## src/rtl/bram_burst_reader.sv

```systemverilog
// Burst reader: streams len consecutive BRAM words from base_addr through a 2-entry skid buffer.
// Define BRAM_RDR_WRAP_EN to let the read address wrap past the top of the BRAM.
module bram_burst_reader #(
  parameter int DATA_W = 32,
  parameter int ADDR_W = 14
) (
  input  logic              clk,
  input  logic              rst,
  input  logic              start,
  input  logic [ADDR_W-1:0] base_addr,
  input  logic [ADDR_W:0]   len,
  output logic              busy,
  output logic              done,
  output logic              err,
  output logic              bram_en,
  output logic [ADDR_W-1:0] bram_addr,
  input  logic [DATA_W-1:0] bram_dout,
  output logic [DATA_W-1:0] m_data,
  output logic              m_valid,
  input  logic              m_ready,
  output logic              m_last
);

  typedef enum logic [1:0] {IDLE, RUN, DRAIN} state_t;

  localparam logic [ADDR_W+1:0] Depth = {2'b01, {ADDR_W{1'b0}}};

  state_t              state_q, state_d;
  logic                bramEn_q, bramEn_d;
  logic [ADDR_W-1:0]   bramAddr_q, bramAddr_d;
  logic                rdPend_q;
  logic [ADDR_W:0]     readsLeft_q, readsLeft_d;
  logic [ADDR_W:0]     wordsLeft_q, wordsLeft_d;
  logic [DATA_W-1:0]   skid_q [2];
  logic [DATA_W-1:0]   skid_d [2];
  logic [1:0]          cnt_q, cnt_d;
  logic                wrPtr_q, wrPtr_d;
  logic                rdPtr_q, rdPtr_d;

  logic lenOk;
  logic mValid, pop, popBuf, push, lastWord, room;
  logic doneD, errD;

`ifdef BRAM_RDR_WRAP_EN
  assign lenOk = (len != '0) && ({1'b0, len} <= Depth);
`else
  logic [ADDR_W+1:0] endAddr;
  assign endAddr = {2'b00, base_addr} + {1'b0, len};
  assign lenOk   = (len != '0) && (endAddr <= Depth);
`endif

  always_ff @(posedge clk) begin
    if (rst) begin
      state_q     <= IDLE;
      bramEn_q    <= 1'b0;
      bramAddr_q  <= '0;
      rdPend_q    <= 1'b0;
      readsLeft_q <= '0;
      wordsLeft_q <= '0;
      skid_q      <= '{default: '0};
      cnt_q       <= '0;
      wrPtr_q     <= 1'b0;
      rdPtr_q     <= 1'b0;
    end else begin
      state_q     <= state_d;
      bramEn_q    <= bramEn_d;
      bramAddr_q  <= bramAddr_d;
      rdPend_q    <= bramEn_q;
      readsLeft_q <= readsLeft_d;
      wordsLeft_q <= wordsLeft_d;
      skid_q      <= skid_d;
      cnt_q       <= cnt_d;
      wrPtr_q     <= wrPtr_d;
      rdPtr_q     <= rdPtr_d;
    end
  end

  // A returning word bypasses the buffer only when the buffer is empty and the sink takes it now.
  always_comb begin
    state_d     = state_q;
    bramEn_d    = 1'b0;
    bramAddr_d  = bramAddr_q;
    readsLeft_d = readsLeft_q;
    wordsLeft_d = wordsLeft_q;
    skid_d      = skid_q;
    doneD       = 1'b0;
    errD        = 1'b0;

    mValid   = (cnt_q != 2'd0) || rdPend_q;
    pop      = mValid && m_ready;
    lastWord = (wordsLeft_q == (ADDR_W+1)'(1));
    popBuf   = pop && (cnt_q != 2'd0);
    push     = rdPend_q && !(pop && (cnt_q == 2'd0));

    if (push) skid_d[wrPtr_q] = bram_dout;
    wrPtr_d = wrPtr_q ^ push;
    rdPtr_d = rdPtr_q ^ popBuf;
    cnt_d   = cnt_q + {1'b0, push} - {1'b0, popBuf};
    if (pop) wordsLeft_d = wordsLeft_q - (ADDR_W+1)'(1);

    room = (({1'b0, bramEn_q} + cnt_d) < 2'd2);

    case (state_q)
      IDLE: begin
        if (start && !rst) begin
          if (lenOk) begin
            state_d     = RUN;
            bramEn_d    = 1'b1;
            bramAddr_d  = base_addr;
            readsLeft_d = len - (ADDR_W+1)'(1);
            wordsLeft_d = len;
          end else begin
            errD = 1'b1;
          end
        end
      end
      RUN: begin
        if ((readsLeft_q != '0) && room) begin
          bramEn_d    = 1'b1;
          bramAddr_d  = bramAddr_q + ADDR_W'(1);
          readsLeft_d = readsLeft_q - (ADDR_W+1)'(1);
        end
        if (bramEn_q && (readsLeft_q == '0)) state_d = DRAIN;
      end
      DRAIN: begin
        if (pop && lastWord) begin
          state_d = IDLE;
          doneD   = 1'b1;
        end
      end
      default: state_d = IDLE;
    endcase
  end

  assign busy      = (state_q != IDLE);
  assign done      = doneD && !rst;
  assign err       = errD;
  assign bram_en   = bramEn_q;
  assign bram_addr = bramAddr_q;
  assign m_valid   = mValid;
  assign m_last    = mValid && lastWord;
  assign m_data    = (cnt_q != 2'd0) ? skid_q[rdPtr_q] : (rdPend_q ? bram_dout : '0);

endmodule

```

## config.mk

```make
export PLATFORM = ihp-sg13g2
export DESIGN_NAME = bram_burst_reader
export DESIGN_NICKNAME = d
export VERILOG_FILES = /design/src/rtl/bram_burst_reader.sv
export SDC_FILE = /design/constraint.sdc
export NUM_CORES = 1
export LEC_CHECK = 0
export ABC_AREA = 1
export BUFFER_PORTS_ARGS = -buffer_cell sg13g2_buf_1
export CELL_PAD_IN_SITES_DETAIL_PLACEMENT = 0
export CELL_PAD_IN_SITES_GLOBAL_PLACEMENT = 2
export CORE_UTILIZATION = 36
export CTS_CLUSTER_DIAMETER = 50
export DETAILED_ROUTE_END_ITERATION = 6
export GPL_TIMING_DRIVEN = 0
export HOLD_SLACK_MARGIN = 0.03
export PLACE_DENSITY_LB_ADDON = 0.1
export SLEW_MARGIN = 20
export SYNTH_ARGS = -nofsm -noshare
export SYNTH_HDL_FRONTEND = slang
export SYNTH_SLANG_ARGS = --single-unit
```

## constraint.sdc

```tcl
create_clock -name clk -period 2.4 [get_ports clk]
set_clock_uncertainty 0.05 [all_clocks]
set_input_delay 0.24 -clock clk [delete_from_list [all_inputs] [get_ports clk]]
set_output_delay 0.24 -clock clk [all_outputs]
set_load 0.01 [all_outputs]
```

==> impl_metrics.toml, run 1 <==
[placement]
port-buffer-count = 116
gp_routability_congestion = 0.5013
post_dp_cell_area_um2 = 15490
place_hpwl_um = 27870
place_ws_ps = -826.0

[logic_synthesis]
post_synth_and_or_nand_nor_area_fraction_pct = 22.68
netlist_instances = 1021
synth_mux_area_share_pct = 0
postSynthAreaPerCell_um2 = 13.12
leading_post_synthesis_cells_by_cell_area = "sg13g2_dfrbpq_1, sg13g2_o21ai_1, sg13g2_a21oi_1"
synth_comb_area_leader = "simple AND/OR/NAND/NOR gates"
yosys.area.top_type = "sg13g2_dfrbpq_1"
post_synth_num_cell_types = 31
synth.ff_latch_count = 116
post_synth_design_cell_area_um2 = 13400
ys_warn_count = 1
yosysSeqAreaShare_pct = 42.41
yosys.area_share.xor_xnor_pct = 3.142
area_share_of_the_largest_cell_type_after_synthesis_pct = 42.41
synthesized_area_fraction_occupied_by_ao_oa_aoi_and_oai_cells_pct = 21.07

[power_and_ir_drop]
power_leakage_nw = 1233
power-per-cell-area_nw_per_um2 = 398.3
irDropWorstVdd_v = 0.007110
fin_total_pwr_mw = 7.175

[sta]
timing.fmax_mhz = 440.9
setup_violations = 0
timing_worst_slew_pin_value_ps = 292.2
slew_hr_pct = 88.35
min_period_over_period_pct = 94.50
fin_setup_tns_ps = 0
fin_ws_ps = 132.0
number_of_max_fanout_violations_in_the_final_report = 1
min_period_ps = 2268
maxSlewViolCount = 0
finalHoldViolCount = 0

[cts]
clock_latency_ps = 380
cts-root-to-sink-buffers = 3
cts-buffers-inserted = 49
cts_tree = "built"
clock_sink_count = 116
clock-root-buffer = "sg13g2_buf_8"
clkSlewWorstSetupHoldPaths_ps = 20
ctsHtreeMaxLevel = 5

[floorplanning]
fp.dieW_um = 227.9
initial_utilization_pct = 36.83
dieArea_um2 = 51950
core_box_area_um2 = 36380
fp.dieH_um = 227.9
io-pin-count = 117
floorplan.rows = 50
floorplan.tapcells = 0

[grt]
grt_max_degree = 17
groute.layer.metal3.usage_pct = 15.02
antenna_found_initial = 0
use_metal2_pct = 22.23
vias_in_the_first_global_route = 7962
grt_pass1_wl_um = 54060
grt_use_metal4_pct = 0.2947
gr-max-usage-layer = "Metal2"
globalRouteOverflowTotal = 0
grt_use_total_pct = 9.206

[worst_setup_path]
critical_path_peak_fanout = 5
timing.critical_path.from_type = "input port"
critPathKind = "in -> out"
critical_path_required_ps = 2110
arrival_ps = 1980
crit_end_element = "output port"

[route]
wirelength_um = 35570
ant_nets = 0
detail_route.first_pass.iterations = 7
drc = 0
vias = 7704
avgRoutedWirePerCell_um = 25.01
first_iter_violations = 375
route.detailed.vias_per_inst = 5.418

[finish]
share_of_cells_above_drive_strength_1_pct = 9.916
num_antenna_cells = 0
fillerInstances = 2280
finish.instance_area_um2 = 18010
nets = 1477
area_growth_syn_to_layout_pct = 34.43

[run_status]
violations = "fanout limit"
outcome = "complete, but fails checks"

[worst_hold_path]
hold_path_class = "in -> reg"

[flow_run]
max-cap-violations = 0
[area by class of cell]
type	count	area (µm²)	area share [%]
repair buffers	225	2139	11.88
clock buffers	49	1504	8.350
flip-flops and latches	116	5683	31.55
inverters	152	834.6	4.633
clock inverters	12	65.32	0.3626
multi-input cells	692	6349	35.24
tie cells	116	841.9	4.674
plain buffers	60	596.9	3.314
[timing repair]
item,in CTS,in global routing
endpoints found under the setup margin,18,37
hold buffers,27,3
endpoints found under the hold margin,43,5
setup buffers,1,21
gates resized for setup,6,50
pin swaps,1,20
[worst max-delay path, cell delays in order]
cell,delay (ps)
sg13g2_buf_16,60
sg13g2_nand2_2,50
sg13g2_o21ai_1,150
sg13g2_nand2_2,100
sg13g2_nand2_2,40
sg13g2_nand3_1,120
sg13g2_nand2_2,70
sg13g2_nand3_1,130
sg13g2_nand2_2,70
sg13g2_nand3_1,110
sg13g2_nand2_2,50
sg13g2_nand3_1,110
sg13g2_nand2_2,70
sg13g2_nand3_1,120
sg13g2_nor2b_2,120
sg13g2_nor2_2,60
sg13g2_nand2_2,50
sg13g2_nand2_2,40
sg13g2_nand2_2,40
sg13g2_and2_1,90
sg13g2_buf_2,90
[layout by cell type (no fill, tap or decap), types with 15 or more instances in the layout]
| cell type | n |
|---|---|
| sg13g2_dfrbpq_1 | 116 |
| sg13g2_dlygate4sd3_1 | 30 |
| sg13g2_buf_1 | 219 |
| sg13g2_buf_8 | 39 |
| sg13g2_nand2_2 | 33 |
| sg13g2_nor2b_1 | 49 |
| sg13g2_buf_4 | 18 |
| sg13g2_tiehi | 116 |
| sg13g2_nand2_1 | 122 |
| sg13g2_xor2_1 | 15 |
| sg13g2_buf_16 | 20 |
| sg13g2_o21ai_1 | 174 |
| sg13g2_a21oi_1 | 131 |
| sg13g2_nor2_1 | 31 |
| sg13g2_inv_1 | 160 |
| sg13g2_nand3_1 | 53 |
[cell families after synthesis]
| family | Yosys count |
|---|---|
| and+or+nand+nor | 353 |
| AOI/OAI and AO/OA | 310 |
| buffers and inverters | 212 |
| DFF | 116 |
| xor gates and xnor gates | 29 |
| other | 1 |
[flip-flops by register name, summed over array words and instances, names as in the netlist]
signal and count:
skid_q 64, readsLeft_q 15, wordsLeft_q 15, bram_addr 14, cnt_q 2, state_q 2
bram_en 1, rdPend_q 1, rdPtr_q 1, wrPtr_q 1
[power breakdown]
group	switching (mW)	internal, mW
combinational	0.843	0.561
sequential	0.0805	2.89
clock	0.816	1.99
total	1.74	5.43
[worst paths after layout]
path                 start               to  slack (ps)  cells after the start
max                 len[0]              err         130                     21
min          bram_dout[11]       skid_q[11]          40                      3
max reg2reg     state_q[0]  readsLeft_q[14]         190                     17
min reg2reg     skid_q[55]       skid_q[55]         240                      2
[Yosys cell counts]
library cell,instances
sg13g2_o21ai_1,174
sg13g2_inv_1,148
sg13g2_a21oi_1,132
sg13g2_nand2_1,129
sg13g2_dfrbpq_1,116
sg13g2_nand3_1,53
sg13g2_nor2b_1,51
sg13g2_buf_1,43
sg13g2_nor2_1,33
sg13g2_nand2_2,26
sg13g2_xor2_1,15
sg13g2_xnor2_1,14
sg13g2_nand2b_1,13
sg13g2_nor3_1,12
sg13g2_buf_4,11
sg13g2_nor4_1,8
sg13g2_nor2_2,7
sg13g2_and2_1,6
sg13g2_nand4_1,5
sg13g2_inv_2,4
sg13g2_nand3b_1,4
sg13g2_buf_2,3
sg13g2_nor3_2,3
sg13g2_a21o_1,2
sg13g2_a22oi_1,2
sg13g2_buf_8,2
sg13g2_and4_1,1
sg13g2_buf_16,1
sg13g2_nand2b_2,1
sg13g2_or2_1,1
sg13g2_tiehi,1
[layer usage]
metal / wire length, µm / part of all wire [%]
Metal3: 16010 / 45
Metal4: 1137 / 3.2
Metal5: 14 / 0.039
Metal2: 18410 / 52
[through the flow]
stage | hold slack (ps) | util, % | cells
2_1_floorplan | 212.3 | - | 1136
3_3_place_gp | 224.0 | 41.44 | 1252
3_5_place_dp | 233.6 | 42.58 | 1309
4_1_cts | 37.40 | 48.17 | 1398
5_1_grt | 38.06 | 49.52 | 1422
6_report | 41.63 | 49.52 | 1422
(Power assumes the default switching activity.)
==> run 2, diff against run 1 <==
--- a/config.mk
+++ b/config.mk
@@ -9,6 +9,7 @@
 export BUFFER_PORTS_ARGS = -buffer_cell sg13g2_buf_1
 export CELL_PAD_IN_SITES_DETAIL_PLACEMENT = 0
 export CELL_PAD_IN_SITES_GLOBAL_PLACEMENT = 2
+export CORE_ASPECT_RATIO = 1.75
 export CORE_UTILIZATION = 36
 export CTS_CLUSTER_DIAMETER = 50
 export DETAILED_ROUTE_END_ITERATION = 6
==> run 2 against run 1 <==
The flow still finishes with violations (fanout limit). Worst setup slack worse by 16 ps. Hold slack better by 7.0 ps. Global-route usage is 0.49 points higher. Fmax is 0.69% lower.
==> impl_metrics.toml, run 2 (synthesized netlist as in run 1, its figures left out) <==
[worst_setup_path]
arrival_ps = 2490
critical_path_required_ps = 2600
crit_top_cell = "sg13g2_nand2_2"
timing.critical_path.slowest_cell_delay_ps = 140
worstPathBufferInverterCount = 6
critical_path_peak_fanout = 8
crit_end_element = "register"
timing.critical_path.from_type = "input port"
worst-r2r-setup-slack_ps = 180
crit_path_top_delay_cell = "sg13g2_o21ai_1"
cp_top_family = "simple AND/OR/NAND/NOR gates"
critPathKind = "in -> reg"

[finish]
finish.instance_area_um2 = 17950
registers.top_by_ff_count = "skid_q"
instances_no_fill = 1427
share_of_cells_above_drive_strength_1_pct = 9.881
largest_register_ff_count = 64
num_antenna_cells = 0
utilization_pct = 48.72
area_growth_syn_to_layout_pct = 33.93
nets = 1482
fillerInstances = 2323
mostFrequentLayoutCell = "sg13g2_buf_1"
most-common-layout-cells = "sg13g2_buf_1, sg13g2_o21ai_1, sg13g2_inv_1"
top_regs = "skid_q (64), readsLeft_q (15), wordsLeft_q (15)"

[sta]
finalHoldViolCount = 0
fin_setup_tns_ps = 0
slew_hr_pct = 85.48
timing_worst_slew_pin_value_ps = 364.1
min_period_ps = 2284
hold_slack_ps = 48.63
number_of_max_fanout_violations_in_the_final_report = 1
timing.fmax_mhz = 437.9
maxSlewViolCount = 0
min_period_over_period_pct = 95.15
setup_violations = 0

[cts]
ctsHtreeMaxLevel = 5
cts-buffers-inserted = 49
clkSlewWorstSetupHoldPaths_ps = 20
clock_latency_ps = 370
cts_tree = "built"
clock-root-buffer = "sg13g2_buf_8"
clock_sink_count = 116
cts-root-to-sink-buffers = 3

[run_status]
outcome = "complete, but fails checks"
violations = "fanout limit"

[floorplanning]
floorplan.rows = 67
fp.dieH_um = 290.2
core_box_area_um2 = 36830
dieArea_um2 = 52480
floorplan.tapcells = 0
fp.dieW_um = 180.8
io-pin-count = 117
initial_utilization_pct = 36.38

[route]
avgRoutedWirePerCell_um = 26.61
vias = 7864
ant_nets = 0
wirelength_um = 37970
first_iter_violations = 506
route.detailed.vias_per_inst = 5.511
drc = 0
detail_route.first_pass.iterations = 4

[placement]
gp_routability_congestion = 0.5291
post-place-cells = 1309
port-buffer-count = 116
post_dp_cell_area_um2 = 15490
place_hpwl_um = 30750

[grt]
globalRouteOverflowTotal = 0
grt_pass1_wl_um = 55410
antenna_found_initial = 0
grt_max_degree = 17
grt_use_total_pct = 9.697
vias_in_the_first_global_route = 7752

[power_and_ir_drop]
power_leakage_nw = 1265
irDropWorstVdd_v = 0.003567
power-per-cell-area_nw_per_um2 = 401.7

[worst_hold_path]
hold_path_class = "in -> reg"

[flow_run]
max-cap-violations = 0
[run 2: changes by cell type in the layout (fill, tap and decap cells not counted), moves of 2 or more]
cell | before | now
sg13g2_buf_16 | 20 | 18
sg13g2_buf_4 | 18 | 11
sg13g2_inv_2 | 4 | 6
sg13g2_inv_1 | 160 | 158
sg13g2_dlygate4sd3_1 | 30 | 33
sg13g2_buf_2 | 8 | 18
sg13g2_buf_1 | 219 | 221
[run 2: worst paths after layout]
path                 start         endpoint  cells past startpoint
max           base_addr[0]  readsLeft_q[11]                     28
min          bram_dout[21]       skid_q[21]                      3
max reg2reg     state_q[0]  readsLeft_q[14]                     17
min reg2reg        rdPtr_q          rdPtr_q                      1
[run 2: per-stage QoR]
step,power (mW),worst slack [ps]
floorplan,3.830,316.5
global placement,4.248,-268.7
detailed placement,4.346,-931.2
CTS,7.206,4.706
global route,7.530,-17.21
finish,7.209,116.4
[run 2: layer usage]
metal	routed length (µm)	share of wire [%]	GRT usage (%)	vias to the layer above
Metal1	-	-	-	4099
Metal2	22100	58	28.11	3522
Metal3	13620	36	12.10	241
Metal4	2245	5.9	0.5446	2
Metal5	1	0.0026	0	-
[run 2: repair_timing]
action	CTS	global route
gates resized for setup	11	32
hold endpoints to repair	49	2
pin swaps	3	18
setup endpoints to repair	35	40
cloned	0	0
hold buffers	31	2
setup buffers	2	22
[run 2: cell type report]
class,count,area (µm²),share of cell area [%]
multi-input combinational,692,6340,35.33
timing repair buffer,230,2081,11.60
tie,116,841.9,4.691
buffer,60,593.3,3.306
clock inverter,12,65.32,0.3640
sequential,116,5683,31.67
clock buffer,49,1504,8.381
inverter,152,838.3,4.671
[run 2: where the power goes]
group          internal (mW)  total (mW)  switching [mW]
logic                  0.559        1.44           0.878
clock network           1.99        2.80           0.815
registers               2.89        2.97          0.0820
[run 2: worst min-delay path: stages]
cell and delay [ps]:
sg13g2_buf_1 70, sg13g2_inv_1 50, sg13g2_a21oi_1 70
==> run 3, diff against run 2 <==
--- a/config.mk
+++ b/config.mk
@@ -16,6 +16,7 @@
 export GPL_TIMING_DRIVEN = 0
 export HOLD_SLACK_MARGIN = 0.03
 export PLACE_DENSITY_LB_ADDON = 0.1
+export SETUP_SLACK_MARGIN = 0.4
 export SLEW_MARGIN = 20
 export SYNTH_ARGS = -nofsm -noshare
 export SYNTH_HDL_FRONTEND = slang
==> run 3 against run 2 <==
The flow still finishes with violations (fanout limit). Die area stayed put. Largest cell class unchanged. Largest power group unchanged. Wire length is 3.4% higher. Final cell count rose by 2.3%. Sequential power is essentially flat. Design area is 7.6% higher.
==> impl_metrics.toml, run 3 (synthesized netlist as in run 1, its figures left out) <==
[grt]
grt_pass1_wl_um = 57360
antenna_found_initial = 0
grt_max_degree = 17
grt_use_total_pct = 10.02
vias_in_the_first_global_route = 7821
globalRouteOverflowTotal = 0

[worst_setup_path]
cp_top_family = "simple AND/OR/NAND/NOR gates"
crit_path_top_delay_cell = "sg13g2_buf_2"
worstSetupPathDepth = 20
critical_path_peak_fanout = 4
rr_worst_depth = 18
arrival_ps = 1960
timing.critical_path.slowest_cell_delay_ps = 130
worstPathBufferInverterCount = 3
critPathKind = "in -> out"
critical_path_required_ps = 2110
crit_path_cell_trace = "buf_2 > inv_1 > nand2_1 > and2_1 > nand3_1 > nand2_2 > nand3_1 > nand2_2 > nand3_1 > nand2_1 > nand3_1 > nand2_2 > nand3_1 > nor2b_2 > nor2_2 > nand2_2 > nand2_2 > nand2_2 > and2_1 > buf_2"
crit_top_cell = "sg13g2_nand2_2"
crit_end_element = "output port"
timing.critical_path.from_type = "input port"

[route]
avgRoutedWirePerCell_um = 26.89
ant_nets = 0
first_iter_violations = 525
vias = 8066
drc = 0
wirelength_um = 39260
detail_route.first_pass.iterations = 4
route.detailed.vias_per_inst = 5.525

[cts]
cts-root-to-sink-buffers = 3
ctsHtreeMaxLevel = 5
clock_latency_ps = 370
cts_tree = "built"
clkSlewWorstSetupHoldPaths_ps = 20
cts-buffers-inserted = 49
clock_sink_count = 116
clock-root-buffer = "sg13g2_buf_8"

[finish]
utilization_pct = 52.41
mostFrequentLayoutCell = "sg13g2_buf_1"
nets = 1515
most-common-layout-cells = "sg13g2_buf_1, sg13g2_o21ai_1, sg13g2_inv_1"
share_of_cells_above_drive_strength_1_pct = 14.04
registers.top_by_ff_count = "skid_q"
fillerInstances = 2239
largest_register_ff_count = 64
top_regs = "skid_q (64), readsLeft_q (15), wordsLeft_q (15)"
num_antenna_cells = 0
finish.instance_area_um2 = 19310
area_growth_syn_to_layout_pct = 44.08

[floorplanning]
floorplan.rows = 67
fp.dieW_um = 180.8
io-pin-count = 117
core_box_area_um2 = 36830
fp.dieH_um = 290.2
floorplan.tapcells = 0
initial_utilization_pct = 36.38
dieArea_um2 = 52480

[sta]
hold_slack_ps = 59.40
timing_worst_slew_pin_value_ps = 350.9
min_period_ps = 2253
setup_repair_after_global_routing_missed_its_margin = "yes"
slew_hr_pct = 86.00
maxSlewViolCount = 0
setup_violations = 0
number_of_max_fanout_violations_in_the_final_report = 1
fin_ws_ps = 147.0
finalHoldViolCount = 0
min_period_over_period_pct = 93.87
timing.fmax_mhz = 443.9
fin_setup_tns_ps = 0

[placement]
place_ws_ps = -935.5
post_dp_cell_area_um2 = 15490
port-buffer-count = 116
gp_routability_congestion = 0.5166
place_hpwl_um = 30840

[worst_hold_path]
hold_path_class = "in -> reg"
min_path_cells = 3

[run_status]
outcome = "complete, but fails checks"
violations = "fanout limit"

[flow_run]
max-cap-violations = 0

[power_and_ir_drop]
power-per-cell-area_nw_per_um2 = 385.1
power_leakage_nw = 1211
irDropWorstVdd_v = 0.01362
==> run 3: timing repair <==
action                                  4_1_cts  5_1_grt
resized for setup                           104       68
hold buffers                                 31        1
endpoints found under the setup margin       55       72
setup buffers                                45       13
pin swaps                                    28       24
endpoints found under the hold margin        49        1
==> run 3: where the power goes <==
part | internal (mW) | switching, mW
registers | 2.89 | 0.0833
logic | 0.720 | 0.931
clock network | 1.99 | 0.824
total | 5.59 | 1.84
==> run 3: final timing paths <==
path                      start               to  slack, ps
setup / recovery         len[4]              err        150
hold / removal    bram_dout[17]       skid_q[17]         60
setup reg to reg     state_q[0]  readsLeft_q[13]        300
hold reg to reg         rdPtr_q          rdPtr_q        230
==> run 3: layout make-up <==
class / count / area (µm²) / area share [%]
clock buffer: 49 / 1504 / 7.791
multi-input combinational: 692 / 6468 / 33.51
tie: 116 / 841.9 / 4.361
buffer: 60 / 782.0 / 4.051
inverter: 152 / 838.3 / 4.342
clock inverter: 12 / 65.32 / 0.3383
sequential: 116 / 5683 / 29.44
timing repair buffer: 263 / 3123 / 16.17
==> run 3: tightest hold or removal path, stage by stage <==
cell	delay (ps)
sg13g2_buf_1	80
sg13g2_inv_1	50
sg13g2_a21oi_1	70
==> run 3: metrics by stage <==
stage	total power [mW]	cells
3_5_place_dp	4.348	1309
2_1_floorplan	3.830	1136
5_1_grt	7.748	1460
3_3_place_gp	4.249	1252
6_report	7.434	1460
4_1_cts	7.355	1446
==> run 3: layer usage <==
| metal | vias up | track usage (%) | routed length [µm] |
|---|---|---|---|
| Metal1 | 4171 | - | - |
| Metal2 | 3629 | 28.68 | 22380 |
| Metal3 | 266 | 12.67 | 14240 |
| Metal4 | 0 | 0.7148 | 2644 |
| Metal5 | - | 0 | 0 |
